[src/rtl/vga_565_capture.sv]
// RGB565 video capture front end: two-stage pixel/sync pipeline with 565->888
// expansion, pixel/line counters and a sync-timing lock detector.
module vga_565_capture #(
    parameter int X_W    = 12,
    parameter int Y_W    = 11,
    parameter int HS_POL = 1,
    parameter int VS_POL = 1
) (
    input  logic           clk,
    input  logic           rst_n,
    input  logic [4:0]     r_i,
    input  logic [5:0]     g_i,
    input  logic [4:0]     b_i,
    input  logic           hs_i,
    input  logic           vs_i,
    output logic [7:0]     r_o,
    output logic [7:0]     g_o,
    output logic [7:0]     b_o,
    output logic           hs_o,
    output logic           vs_o,
    output logic [X_W-1:0] x_o,
    output logic [Y_W-1:0] y_o,
    output logic [X_W-1:0] h_total_o,
    output logic [Y_W-1:0] v_total_o,
    output logic           locked,
    output logic [1:0]     dbg_state
);

    localparam logic           HS_ACT = (HS_POL != 0);
    localparam logic           VS_ACT = (VS_POL != 0);
    localparam logic [X_W-1:0] X_MAX  = '1;
    localparam logic [X_W-1:0] X_ONE  = 1;
    localparam logic [Y_W-1:0] Y_ONE  = 1;

    typedef enum logic [1:0] {
        SEARCH  = 2'd0,
        MEASURE = 2'd1,
        VERIFY  = 2'd2,
        LOCKED  = 2'd3
    } state_t;

    state_t         state_q, state_d;
    logic [4:0]     r_s1, b_s1;
    logic [5:0]     g_s1;
    logic           hs_s1, vs_s1;
    logic           hs_prev, vs_prev;
    logic           hs_edge, vs_edge;
    logic [X_W-1:0] line_len, h_len_q, cur_h, h_ref;
    logic [Y_W-1:0] hs_cnt, frame_len, v_ref;
    logic           mismatch;
    logic           ref_load;

    // Previous sync state resets to inactive so an active level seen right
    // after reset is treated as an edge.
    always_ff @(posedge clk or negedge rst_n) begin
        if (!rst_n) begin
            r_s1    <= '0;
            g_s1    <= '0;
            b_s1    <= '0;
            hs_s1   <= 1'b0;
            vs_s1   <= 1'b0;
            hs_prev <= ~HS_ACT;
            vs_prev <= ~VS_ACT;
            r_o     <= '0;
            g_o     <= '0;
            b_o     <= '0;
            hs_o    <= 1'b0;
            vs_o    <= 1'b0;
        end else begin
            r_s1    <= r_i;
            g_s1    <= g_i;
            b_s1    <= b_i;
            hs_s1   <= hs_i;
            vs_s1   <= vs_i;
            hs_prev <= hs_s1;
            vs_prev <= vs_s1;
            r_o     <= {r_s1, r_s1[4:2]};
            g_o     <= {g_s1, g_s1[5:4]};
            b_o     <= {b_s1, b_s1[4:2]};
            hs_o    <= hs_s1;
            vs_o    <= vs_s1;
        end
    end

    assign hs_edge   = (hs_s1 == HS_ACT) && (hs_prev != HS_ACT);
    assign vs_edge   = (vs_s1 == VS_ACT) && (vs_prev != VS_ACT);
    assign line_len  = x_o + X_ONE;
    assign frame_len = hs_cnt + {{(Y_W-1){1'b0}}, hs_edge};
    // A vs edge without a coincident hs edge judges the last completed line.
    assign cur_h     = hs_edge ? line_len : h_len_q;

    always_ff @(posedge clk or negedge rst_n) begin
        if (!rst_n) begin
            x_o      <= '0;
            y_o      <= '0;
            hs_cnt   <= '0;
            h_len_q  <= '0;
            mismatch <= 1'b0;
        end else begin
            if (hs_edge)
                x_o <= '0;
            else if (x_o != X_MAX)
                x_o <= x_o + X_ONE;

            if (vs_edge)
                y_o <= '0;
            else if (hs_edge)
                y_o <= y_o + Y_ONE;

            if (vs_edge)
                hs_cnt <= '0;
            else if (hs_edge)
                hs_cnt <= hs_cnt + Y_ONE;

            if (hs_edge)
                h_len_q <= line_len;

            if (vs_edge)
                mismatch <= 1'b0;
            else if (hs_edge && (line_len != h_len_q))
                mismatch <= 1'b1;
        end
    end

    always_comb begin
        state_d  = state_q;
        ref_load = 1'b0;
        case (state_q)
            SEARCH: begin
                if (vs_edge)
                    state_d = MEASURE;
            end
            MEASURE: begin
                if (vs_edge) begin
                    ref_load = 1'b1;
                    if (!mismatch)
                        state_d = VERIFY;
                end
            end
            VERIFY: begin
                if (vs_edge) begin
                    if (!mismatch && (cur_h == h_ref) && (frame_len == v_ref)) begin
                        state_d = LOCKED;
                    end else begin
                        ref_load = 1'b1;
                        state_d  = MEASURE;
                    end
                end
            end
            LOCKED: begin
                if ((hs_edge && (line_len != h_ref)) || (vs_edge && (frame_len != v_ref)))
                    state_d = SEARCH;
            end
            default: state_d = SEARCH;
        endcase
        // A saturated pixel counter means sync has been lost.
        if (x_o == X_MAX) begin
            state_d  = SEARCH;
            ref_load = 1'b0;
        end
    end

    always_ff @(posedge clk or negedge rst_n) begin
        if (!rst_n) begin
            state_q   <= SEARCH;
            h_ref     <= '0;
            v_ref     <= '0;
            locked    <= 1'b0;
            h_total_o <= '0;
            v_total_o <= '0;
        end else begin
            state_q <= state_d;
            if (ref_load) begin
                h_ref <= cur_h;
                v_ref <= frame_len;
            end
            locked    <= (state_d == LOCKED);
            h_total_o <= (state_d == LOCKED) ? h_ref : '0;
            v_total_o <= (state_d == LOCKED) ? v_ref : '0;
        end
    end

    assign dbg_state = state_q;

endmodule

[config.mk]
export PLATFORM = asap7
export DESIGN_NAME = vga_565_capture
export DESIGN_NICKNAME = d
export VERILOG_FILES = /design/src/rtl/vga_565_capture.sv
export SDC_FILE = /design/constraint.sdc
export NUM_CORES = 1
export LEC_CHECK = 0
export BUFFER_PORTS_ARGS = -buffer_cell BUFx2_ASAP7_75t_R
export CAP_MARGIN = 20
export CORE_ASPECT_RATIO = 0.9
export CORE_MARGIN = 1.5
export CORE_UTILIZATION = 53
export CORNER = TC
export DETAILED_ROUTE_END_ITERATION = 8
export PLACE_DENSITY = 0.82
export SYNTH_ARGS = -nofsm -noshare
export SYNTH_HDL_FRONTEND = slang
export SYNTH_SLANG_ARGS = --single-unit
[constraint.sdc]
# times in ps, capacitances in fF
create_clock -name clk -period 450 [get_ports clk]
set_input_delay 67.5 -clock clk [delete_from_list [all_inputs] [get_ports clk]]
set_output_delay 67.5 -clock clk [all_outputs]
set_load 10 [all_outputs]
==> flow_summary.ini, run 1 <==
[clocking]
cts_buffers = 17
insertion_delay_ps = 84
clkTransAtPathRegs_ps = 17
cts_max_path_buffers = 2
root_buffer = BUFx4
cts.htree.levels = 4
cts_tree = done
cts.sinks = 132

[setup_path]
r2r_end = h_total_o[6]
startpoint_type = flip-flop
reg2reg_depth = 11
cpPeakStageDelay_ps = 66
critical_path_arrival_ps = 516
r2r-start = x_o[2]
path_class = reg2reg
end_kind = flip-flop
worstPathCellList = OR4x1 -> BUFx3 -> NOR2x1 -> XNOR2x2 -> OR2x2 -> OR5x1 -> OA31x2 -> OR3x1 -> AO211x2 -> BUFx6f -> NOR2x2
cp_data_required_time_ps = 513
path_max_fanout = 9
reg2reg_slack_ps = -3
cp_slowest_cell = DFFASRHQNx1

[global_route]
grt_overflow = 0
grt_first_pass_wirelength_um = 3210
grt_usage_pct = 8.79
grt_max_degree = 82
grt_pass1_vias = 6292

[route]
drt-total-wl_um = 2080
dr.pass1.iters = 4
dr_wl_m4_um = 277
vias = 7181
wire_per_inst_um = 1.91
route.detailed.drc = 0
first_iter_violations = 202
drt-m2-wl_um = 760
viasPerCell = 6.60
m3_length_um = 999
drtAntennaViolNets = 0

[sta]
setup_viol = 11
finalHoldViolations = 0
min_period_over_period_pct = 101
rsz0062_at_grt = yes
fin_setup_tns_ps = -19.1
holdWs_ps = 13.4
finClkSkew_ps = 6.43
min_period_ps = 453
drv_slew = 0
tightest_slew_ps = 220
final.setup.worst_slack_ps = -3.39
maxSlewHeadroom_pct = 31.4
fmax_mhz = 2210

[floorplanning]
row_count = 48
start_util_pct = 54.0
die_area_um2 = 286
die_y_um = 16.2
ios = 95
die_w_um = 17.7
core_um2 = 190

[yosys]
ys_types = 42
yosys_warnings = 1
synth_seq_cells = 132
synth.avg_cell_area_um2 = 0.152
synth_area_um2 = 102
seq_area_frac_synth_pct = 48.9
synthCells = 672

[layout]
fill_cells = 941
area_delta_synth_final_pct = 26.8
diodes = 0
final_cell_mix = DFFASRHQNx1, TIEHIx1, BUFx2, INVx1, BUFx3
nNetsFinal = 999
instances_no_fill = 1088
drive_gt1_share_pct = 41.8

[placed_design]
placed_cells = 1009
gp_congestion = 0.582
pre_cts_ws_ps = -6.17
dp_hpwl_um = 1520
port_buffers = 94

[power_and_ir_drop]
vdd_drop_max_uv = 4040
cellPowerDensity_nw_per_um2 = 9370
power_mw = 1.22
leakagePower_nw = 100

[hold_path]
min_path_type = in2async

[outcome]
violations = setup timing
status = complete, but fails checks

[job]
drv_cap = 0
final cells by class:
type / count / area [µm²] / share of cell area, %
clock inverters: 13 / 2.22 / 1.71
repair buffers: 197 / 16.4 / 12.6
well taps: 96 / 2.80 / 2.16
flip-flops and latches: 132 / 50.0 / 38.5
multi-input cells: 383 / 43.7 / 33.7
tie cells: 132 / 5.77 / 4.45
inverters: 116 / 5.15 / 3.96
clock buffers: 19 / 3.75 / 2.89
routing by layer:
metal | vias to the layer above | part of all wire [%] | GRT usage (%)
M1 | 2651 | - | -
M2 | 3963 | 37 | 21.9
M3 | 518 | 48 | 16.5
M4 | 49 | 13 | 2.95
M5 | 0 | 1.8 | 1.98
M6 | 0 | 0 | 0
M7 | - | 0 | 0
through the flow:
| stage | utilization [%] | area, µm² |
|---|---|---|
| after CTS | 67.4 | 128 |
| after floorplan | - | 108 |
| after global placement | 63.3 | 120 |
| after global routing | 68.5 | 130 |
| after detailed placement | 63.3 | 120 |
| final | 68.5 | 130 |
power breakdown:
part	switching, mW	leakage, nW	total, mW	internal, mW
combinational	0.262	71.8	0.501	0.240
clock	0.162	7.30	0.352	0.190
sequential	0.0536	20.9	0.363	0.309
total	0.477	100	1.22	0.739
critical path, delay by kind of cell (launching register included):
family          cells  cell delay [ps]
flops               1               66
buf+inv             2               59
simple gates        6              191
xor+xnor            1               42
compound gates      2               60
sequential cells by signal, indices dropped and copies added (netlist names), 2 cells and up:
signal	flops
g_o	6
dbg_state	2
g_s1	6
h_len_q	12
v_ref	11
h_total_o	12
x_o	12
b_s1	5
b_o	5
h_ref	12
hs_cnt	11
y_o	11
v_total_o	11
r_o	5
r_s1	5
timing repair:
item,CTS,global route
setup buffers,0,10
gates resized for setup,1,8
cloned,0,1
endpoints found under the hold margin,18,10
pin swaps,0,5
hold buffers,26,10
endpoints found under the setup margin,7,35
logic make-up after synthesis:
kind of cell / share of synthesized area, %
buf+inv: 8.47
simple gates: 21.1
other cells: 0.0427
flops: 48.9
xor+xnor: 8.68
compound gates: 12.8
worst max path at each step:
stage / from / endpoint / cells after the start
floorplan: x_o[5] / h_total_o[3] / 11
global placement: x_o[4] / v_total_o[10] / 11
detailed placement: x_o[4] / v_total_o[10] / 11
CTS: hs_cnt[0] / v_total_o[10] / 11
global route: hs_cnt[2] / v_total_o[10] / 10
finish: x_o[2] / h_total_o[6] / 11
synthesized netlist by cell type (all sizes together):
cell type,count,share of area (%)
AND2,32,2.7
OA22,11,1.6
AND4,7,0.70
AO21,17,1.5
TIEHI,1,0.043
OA211,3,0.34
NAND2,25,2.1
DFFASRHQN,132,49
OR5,12,1.4
XNOR2,41,6.5
NOR3,1,0.16
AO211,1,0.23
OA21,28,2.8
AND3,24,2.1
OA31,2,0.43
BUF,40,3.5
AO22,13,1.8
XOR2,14,2.2
OAI21,10,1.1
AND5,2,0.23
OR3,21,1.8
NAND3,5,0.78
OR4,17,1.7
AO33,1,0.14
AOI22,2,0.28
INV,116,5.0
AO31,2,0.46
AOI211,1,0.17
OR2,19,1.6
AOI21,6,0.68
AO221,6,0.85
NOR2,56,5.9
AO32,4,0.46
Power figures use the tool's default switching activity.
==> inputs of run 2 (changes only) <==
--- a/config.mk
+++ b/config.mk
@@ -5,13 +5,13 @@
 export SDC_FILE = /design/constraint.sdc
 export NUM_CORES = 1
 export LEC_CHECK = 0
-export BUFFER_PORTS_ARGS = -buffer_cell BUFx2_ASAP7_75t_R
 export CAP_MARGIN = 20
 export CORE_ASPECT_RATIO = 0.9
 export CORE_MARGIN = 1.5
-export CORE_UTILIZATION = 53
+export CORE_UTILIZATION = 57
 export CORNER = TC
 export DETAILED_ROUTE_END_ITERATION = 8
+export DONT_BUFFER_PORTS = 1
 export PLACE_DENSITY = 0.82
 export SYNTH_ARGS = -nofsm -noshare
 export SYNTH_HDL_FRONTEND = slang
==> run 2 against run 1 <==
The flow finishes with violations (slew limit). Non-clock buffer count shrank 69. Fmax grew 1.5%. Die area shrank 5.8%. Critical path depth grew 1. Clock power shrank 3%. Global-route usage grew 0.72 points. Clock skew shrank 0.85 ps. Cell count shrank 6.7%. Sequential share of layout area grew 1.9 points. Utilization grew 2.2 points. Largest power group unchanged. Highest routed layer unchanged.
==> flow_summary.ini, run 2 (same netlist as run 1, synthesis figures left out) <==
[outcome]
status = complete, but fails checks
violations = slew limit

[setup_path]
worstSetupStartpoint = x_o[1]
cp.buffers_inverters = 3
end_kind = flip-flop
r2r-start = x_o[1]
cp_top_family = simple AND/OR/NAND/NOR gates
cpPeakStageDelay_ps = 62
startpoint_type = flip-flop
worstPathCellList = BUFx3 -> BUFx3 -> XNOR2x2 -> XNOR2x2 -> NAND2x1 -> AO221x1 -> OR4x1 -> OR4x1 -> OA21x2 -> AO211x2 -> BUFx6f -> NOR2x2
reg2reg_slack_ps = 3
reg2reg_depth = 12
cp_slowest_cell = DFFASRHQNx1
path_max_fanout = 9
path_class = reg2reg
critical_path_arrival_ps = 510
cp_data_required_time_ps = 514
r2r_end = h_total_o[6]

[placed_design]
placed_cells = 918
port_buffers = 0
dp_hpwl_um = 1500
gp_congestion = 0.582

[route]
m3_length_um = 1040
drt-total-wl_um = 2100
viasPerCell = 6.86
route.detailed.drc = 0
drt-m2-wl_um = 733
vias = 6967
dr_wl_m4_um = 277
drtAntennaViolNets = 0
first_iter_violations = 157
wire_per_inst_um = 2.07
dr.pass1.iters = 3

[floorplanning]
ios = 95
die_area_um2 = 269
start_util_pct = 58.5
die_y_um = 15.7
row_count = 46
core_um2 = 175
die_w_um = 17.1

[sta]
rsz0062_at_grt = yes
fin_setup_tns_ps = 0
finClkSkew_ps = 5.57
tightest_slew_ps = 375
min_period_ps = 447
finalHoldViolations = 0
setup_viol = 0
maxSlewHeadroom_pct = -17.1
fmax_mhz = 2240
drv_slew = 57
min_period_over_period_pct = 99.3

[power_and_ir_drop]
swShare_pct = 39.3
pwr-share-seq_pct = 30.5
combPwrFrac_pct = 40.9
vdd_drop_max_uv = 3920
cellPowerDensity_nw_per_um2 = 9640
p_sw_uw = 469
leakagePower_nw = 92.4
pwr-share-clk_pct = 28.7
power.internal_uw = 723

[global_route]
grt_overflow = 0
grt_max_degree = 133
grt_pass1_vias = 6447
grt_usage_pct = 9.51
grt_first_pass_wirelength_um = 3330

[clocking]
clkTransAtPathRegs_ps = 15
cts.htree.levels = 4
cts_buffers = 17
cts.sinks = 132
cts_tree = done
root_buffer = BUFx4
cts_max_path_buffers = 2
insertion_delay_ps = 85

[layout]
instances_no_fill = 1015
nNetsFinal = 930
area_delta_synth_final_pct = 20.7
utilization_pct = 70.6
diodes = 0
drive_gt1_share_pct = 37.5
final_cell_mix = DFFASRHQNx1, TIEHIx1, INVx1, BUFx3, BUFx2

[hold_path]
min_path_type = in2async

[job]
drv_cap = 0
## run 2: cell count changes in the layout (fill, tap and decap cells not counted), moves of 2 or more
cell          previous run  this run
BUFx2                  129        56
BUFx3                   52        66
BUFx6f                  13         4
BUFx10                  19        16
BUFx8                    1         3
CKINVDCx5p33             3         1
INVx6                    1         3
## run 2: per-layer routing
layer / vias up / global-route usage (%) / part of all wire [%]
M7: - / 0 / 0
M6: 0 / 0 / 0
M5: 0 / 2.47 / 2.4
M4: 55 / 3.67 / 13
M3: 528 / 18.8 / 49
M2: 3872 / 21.6 / 35
M1: 2512 / - / -
## run 2: power groups by stage
stage          combinational [mW]  clock, mW  sequential (mW)
3_3_place_gp                0.451          0            0.366
5_1_grt                     0.504      0.357            0.365
4_1_cts                     0.473      0.344            0.362
3_5_place_dp                0.456          0            0.368
2_1_floorplan               0.404          0            0.360
6_report                    0.487      0.341            0.363
## run 2: worst reg2reg max path, stage by stage, from the launching register on
cell	delay, ps
DFFASRHQNx1	62
BUFx3	25
BUFx3	27
XNOR2x2	44
XNOR2x2	31
NAND2x1	8
AO221x1	30
OR4x1	38
OR4x1	48
OA21x2	31
AO211x2	37
BUFx6f	32
NOR2x2	15
## run 2: cell type report
class | count | area, µm²
tap | 92 | 2.68
inverter | 116 | 5.15
multi-input combinational | 383 | 43.9
tie | 132 | 5.77
sequential | 132 | 50.0
clock inverter | 12 | 1.40
fill | 779 | 51.4
clock buffer | 20 | 3.79
timing repair buffer | 128 | 10.9
## run 2: how the worst max path moves through the flow
| stage | depth (start not counted) | slack (ps) | end |
|---|---|---|---|
| 2_1_floorplan | 11 | -6 | h_total_o[3] |
| 3_3_place_gp | 9 | 4 | h_ref[2] |
| 3_5_place_dp | 10 | -4 | h_ref[9] |
| 4_1_cts | 12 | 0.2 | h_total_o[0] |
| 5_1_grt | 12 | -6 | h_total_o[6] |
| 6_report | 12 | 3 | h_total_o[6] |
## run 2: stage by stage
step | worst slack (ps) | hold slack [ps] | power (mW) | cell area (µm²)
finish | 3.27 | 6.42 | 1.19 | 124
global placement | 3.56 | 46.6 | 0.817 | 113
global route | -5.98 | 9.13 | 1.23 | 124
floorplan | -6.43 | 46.3 | 0.763 | 108
CTS | 0.170 | 0.126 | 1.18 | 122
detailed placement | -4.39 | 47.4 | 0.824 | 113
## run 2: what timing repair did
action | CTS | global route
hold buffers | 53 | 3
endpoints found under the hold margin | 150 | 20
pin swaps | 0 | 3
setup buffers | 0 | 9
endpoints found under the setup margin | 11 | 35
==> inputs of run 3 (changes only) <==
--- a/config.mk
+++ b/config.mk
@@ -12,7 +12,8 @@
 export CORNER = TC
 export DETAILED_ROUTE_END_ITERATION = 8
 export DONT_BUFFER_PORTS = 1
-export PLACE_DENSITY = 0.82
+export PLACE_DENSITY = 0.78
+export SLEW_MARGIN = 20
 export SYNTH_ARGS = -nofsm -noshare
 export SYNTH_HDL_FRONTEND = slang
 export SYNTH_SLANG_ARGS = --single-unit
==> run 3 against run 2 <==
The flow finishes with violations (hold timing). Clock skew is 0.63 ps higher. Global-route usage is 0.16 points lower. Register-to-register slack better by 2 ps. Worst hold slack worse by 11 ps. Non-clock buffer count is 8 lower. Worst setup slack better by 1.5 ps. Clock power is 6.2% higher. Sequential share of layout area is 0.11 points lower. Routed wire length is 1.1% higher. Final area is 0.27% higher. Largest cell class unchanged. Highest routed layer unchanged.
==> flow_summary.ini, run 3 (same netlist as run 1, synthesis figures left out) <==
[outcome]
status = complete, but fails checks
violations = hold timing

[placed_design]
placed_cells = 913
port_buffers = 0
dp_hpwl_um = 1500
gp_congestion = 0.609

[sta]
tightest_slew_ps = 274
rsz0062_at_grt = yes
min_period_ps = 445
min_period_over_period_pct = 98.9
fmax_mhz = 2250
holdWs_ps = -4.26
finalHoldViolations = 8
finClkSkew_ps = 6.20
setup_viol = 0
maxSlewHeadroom_pct = 14.5
drv_slew = 0

[route]
route.detailed.drc = 0
drtAntennaViolNets = 0
vias = 7019
first_iter_violations = 168
dr.pass1.iters = 4
wire_per_inst_um = 2.11
viasPerCell = 6.97
drt-total-wl_um = 2120

[setup_path]
worstPathCellList = OR4x1 -> BUFx6f -> NOR2x1 -> XNOR2x2 -> OR2x2 -> OR5x1 -> OA31x2 -> OR3x1 -> AO211x2 -> BUFx16f -> NOR2x1
cp_slowest_cell = DFFASRHQNx1
path_max_fanout = 17
cpPeakStageDelay_ps = 65
cp_data_required_time_ps = 514
path_class = reg2reg
end_kind = flip-flop
startpoint_type = flip-flop
cpMostUsedCell = NOR2x1
critical_path_arrival_ps = 509

[global_route]
grt_max_degree = 133
grt_overflow = 0
grt_pass1_vias = 6268
grt_usage_pct = 9.35
grt_first_pass_wirelength_um = 3250

[power_and_ir_drop]
power.internal_uw = 734
pwr-share-seq_pct = 29.8
leakagePower_nw = 91.8
power_mw = 1.21
swShare_pct = 39.4
pwr-share-clk_pct = 29.9
cellPowerDensity_nw_per_um2 = 9780
p_sw_uw = 478
combPwrFrac_pct = 40.3
vdd_drop_max_uv = 3560

[layout]
nNetsFinal = 922
instances_no_fill = 1007
utilization_pct = 70.8
final_cell_mix = DFFASRHQNx1, TIEHIx1, INVx1, BUFx3, BUFx2
drive_gt1_share_pct = 36.8
diodes = 0
area_delta_synth_final_pct = 21.0

[floorplanning]
ios = 95
die_w_um = 17.1
row_count = 46
die_y_um = 15.7
die_area_um2 = 269
core_um2 = 175
start_util_pct = 58.5

[clocking]
cts.sinks = 132
cts.htree.levels = 4
cts_tree = done
insertion_delay_ps = 85
cts_max_path_buffers = 2
cts_buffers = 17
root_buffer = BUFx4
clkTransAtPathRegs_ps = 16

[hold_path]
min_path_type = in2async

[job]
drv_cap = 0
run 3: worst max-delay path: cells and delay by family, from the launching register on:
kind | cells | cell delay (ps)
flip-flops | 1 | 65
AO/OA/AOI/OAI | 2 | 61
AND/OR/NAND/NOR | 6 | 191
buffers and inverters | 2 | 58
XOR/XNOR | 1 | 42
run 3: path summary, 6_finish.rpt:
check / start / to / slack [ps] / cells after the start
min in group clk: g_i[0] / g_s1[0] / 17 / 3
worst max register to register: x_o[3] / v_total_o[10] / 5 / 11
worst max-delay path: x_o[3] / v_total_o[10] / 5 / 11
max in group asynchronous: rst_n / v_total_o[6] / 360 / 1
worst min-delay path: rst_n / h_len_q[9] / -4 / 1
worst min register to register: r_s1[4] / r_o[2] / 43 / 1
run 3: power by group through the flow:
stage               combinational (mW)  clock, mW  sequential [mW]
finish                           0.488      0.362            0.361
global route                     0.506      0.376            0.364
CTS                              0.476      0.365            0.360
detailed placement               0.458          0            0.366
global placement                 0.454          0            0.365
floorplan                        0.404          0            0.360
run 3: layout make-up:
class,count,area [µm²]
tie cells,132,5.77
multi-input cells,383,43.7
inverters,116,5.13
flip-flops and latches,132,50.0
clock inverters,12,2.14
well taps,92,2.68
repair buffers,120,10.5
clock buffers,20,3.98
fillers,813,51.1
run 3: repair_timing:
item	CTS	global route
endpoints found under the setup margin	13	35
hold endpoints to repair	150	8
hold buffers	47	8
setup buffers	1	6
pin swaps	0	4
run 3: per-stage QoR:
step	worst slack [ps]	setup TNS, ps	instance area (µm²)
floorplan	-6.43	-96.1	108
global placement	2.14	0	113
detailed placement	-2.25	-3.09	113
CTS	1.09	0	123
global route	-2.52	-23.2	124
finish	4.79	0	124
run 3: layer usage:
metal  wire length, µm  vias to the layer above  track usage [%]
M7                   0                        -                0
M6                   0                        0                0
M5                  53                        0             2.20
M4                 286                       66             3.55
M3                1040                      566             18.6
M2                 740                     3892             21.5
M1                   -                     2495                -
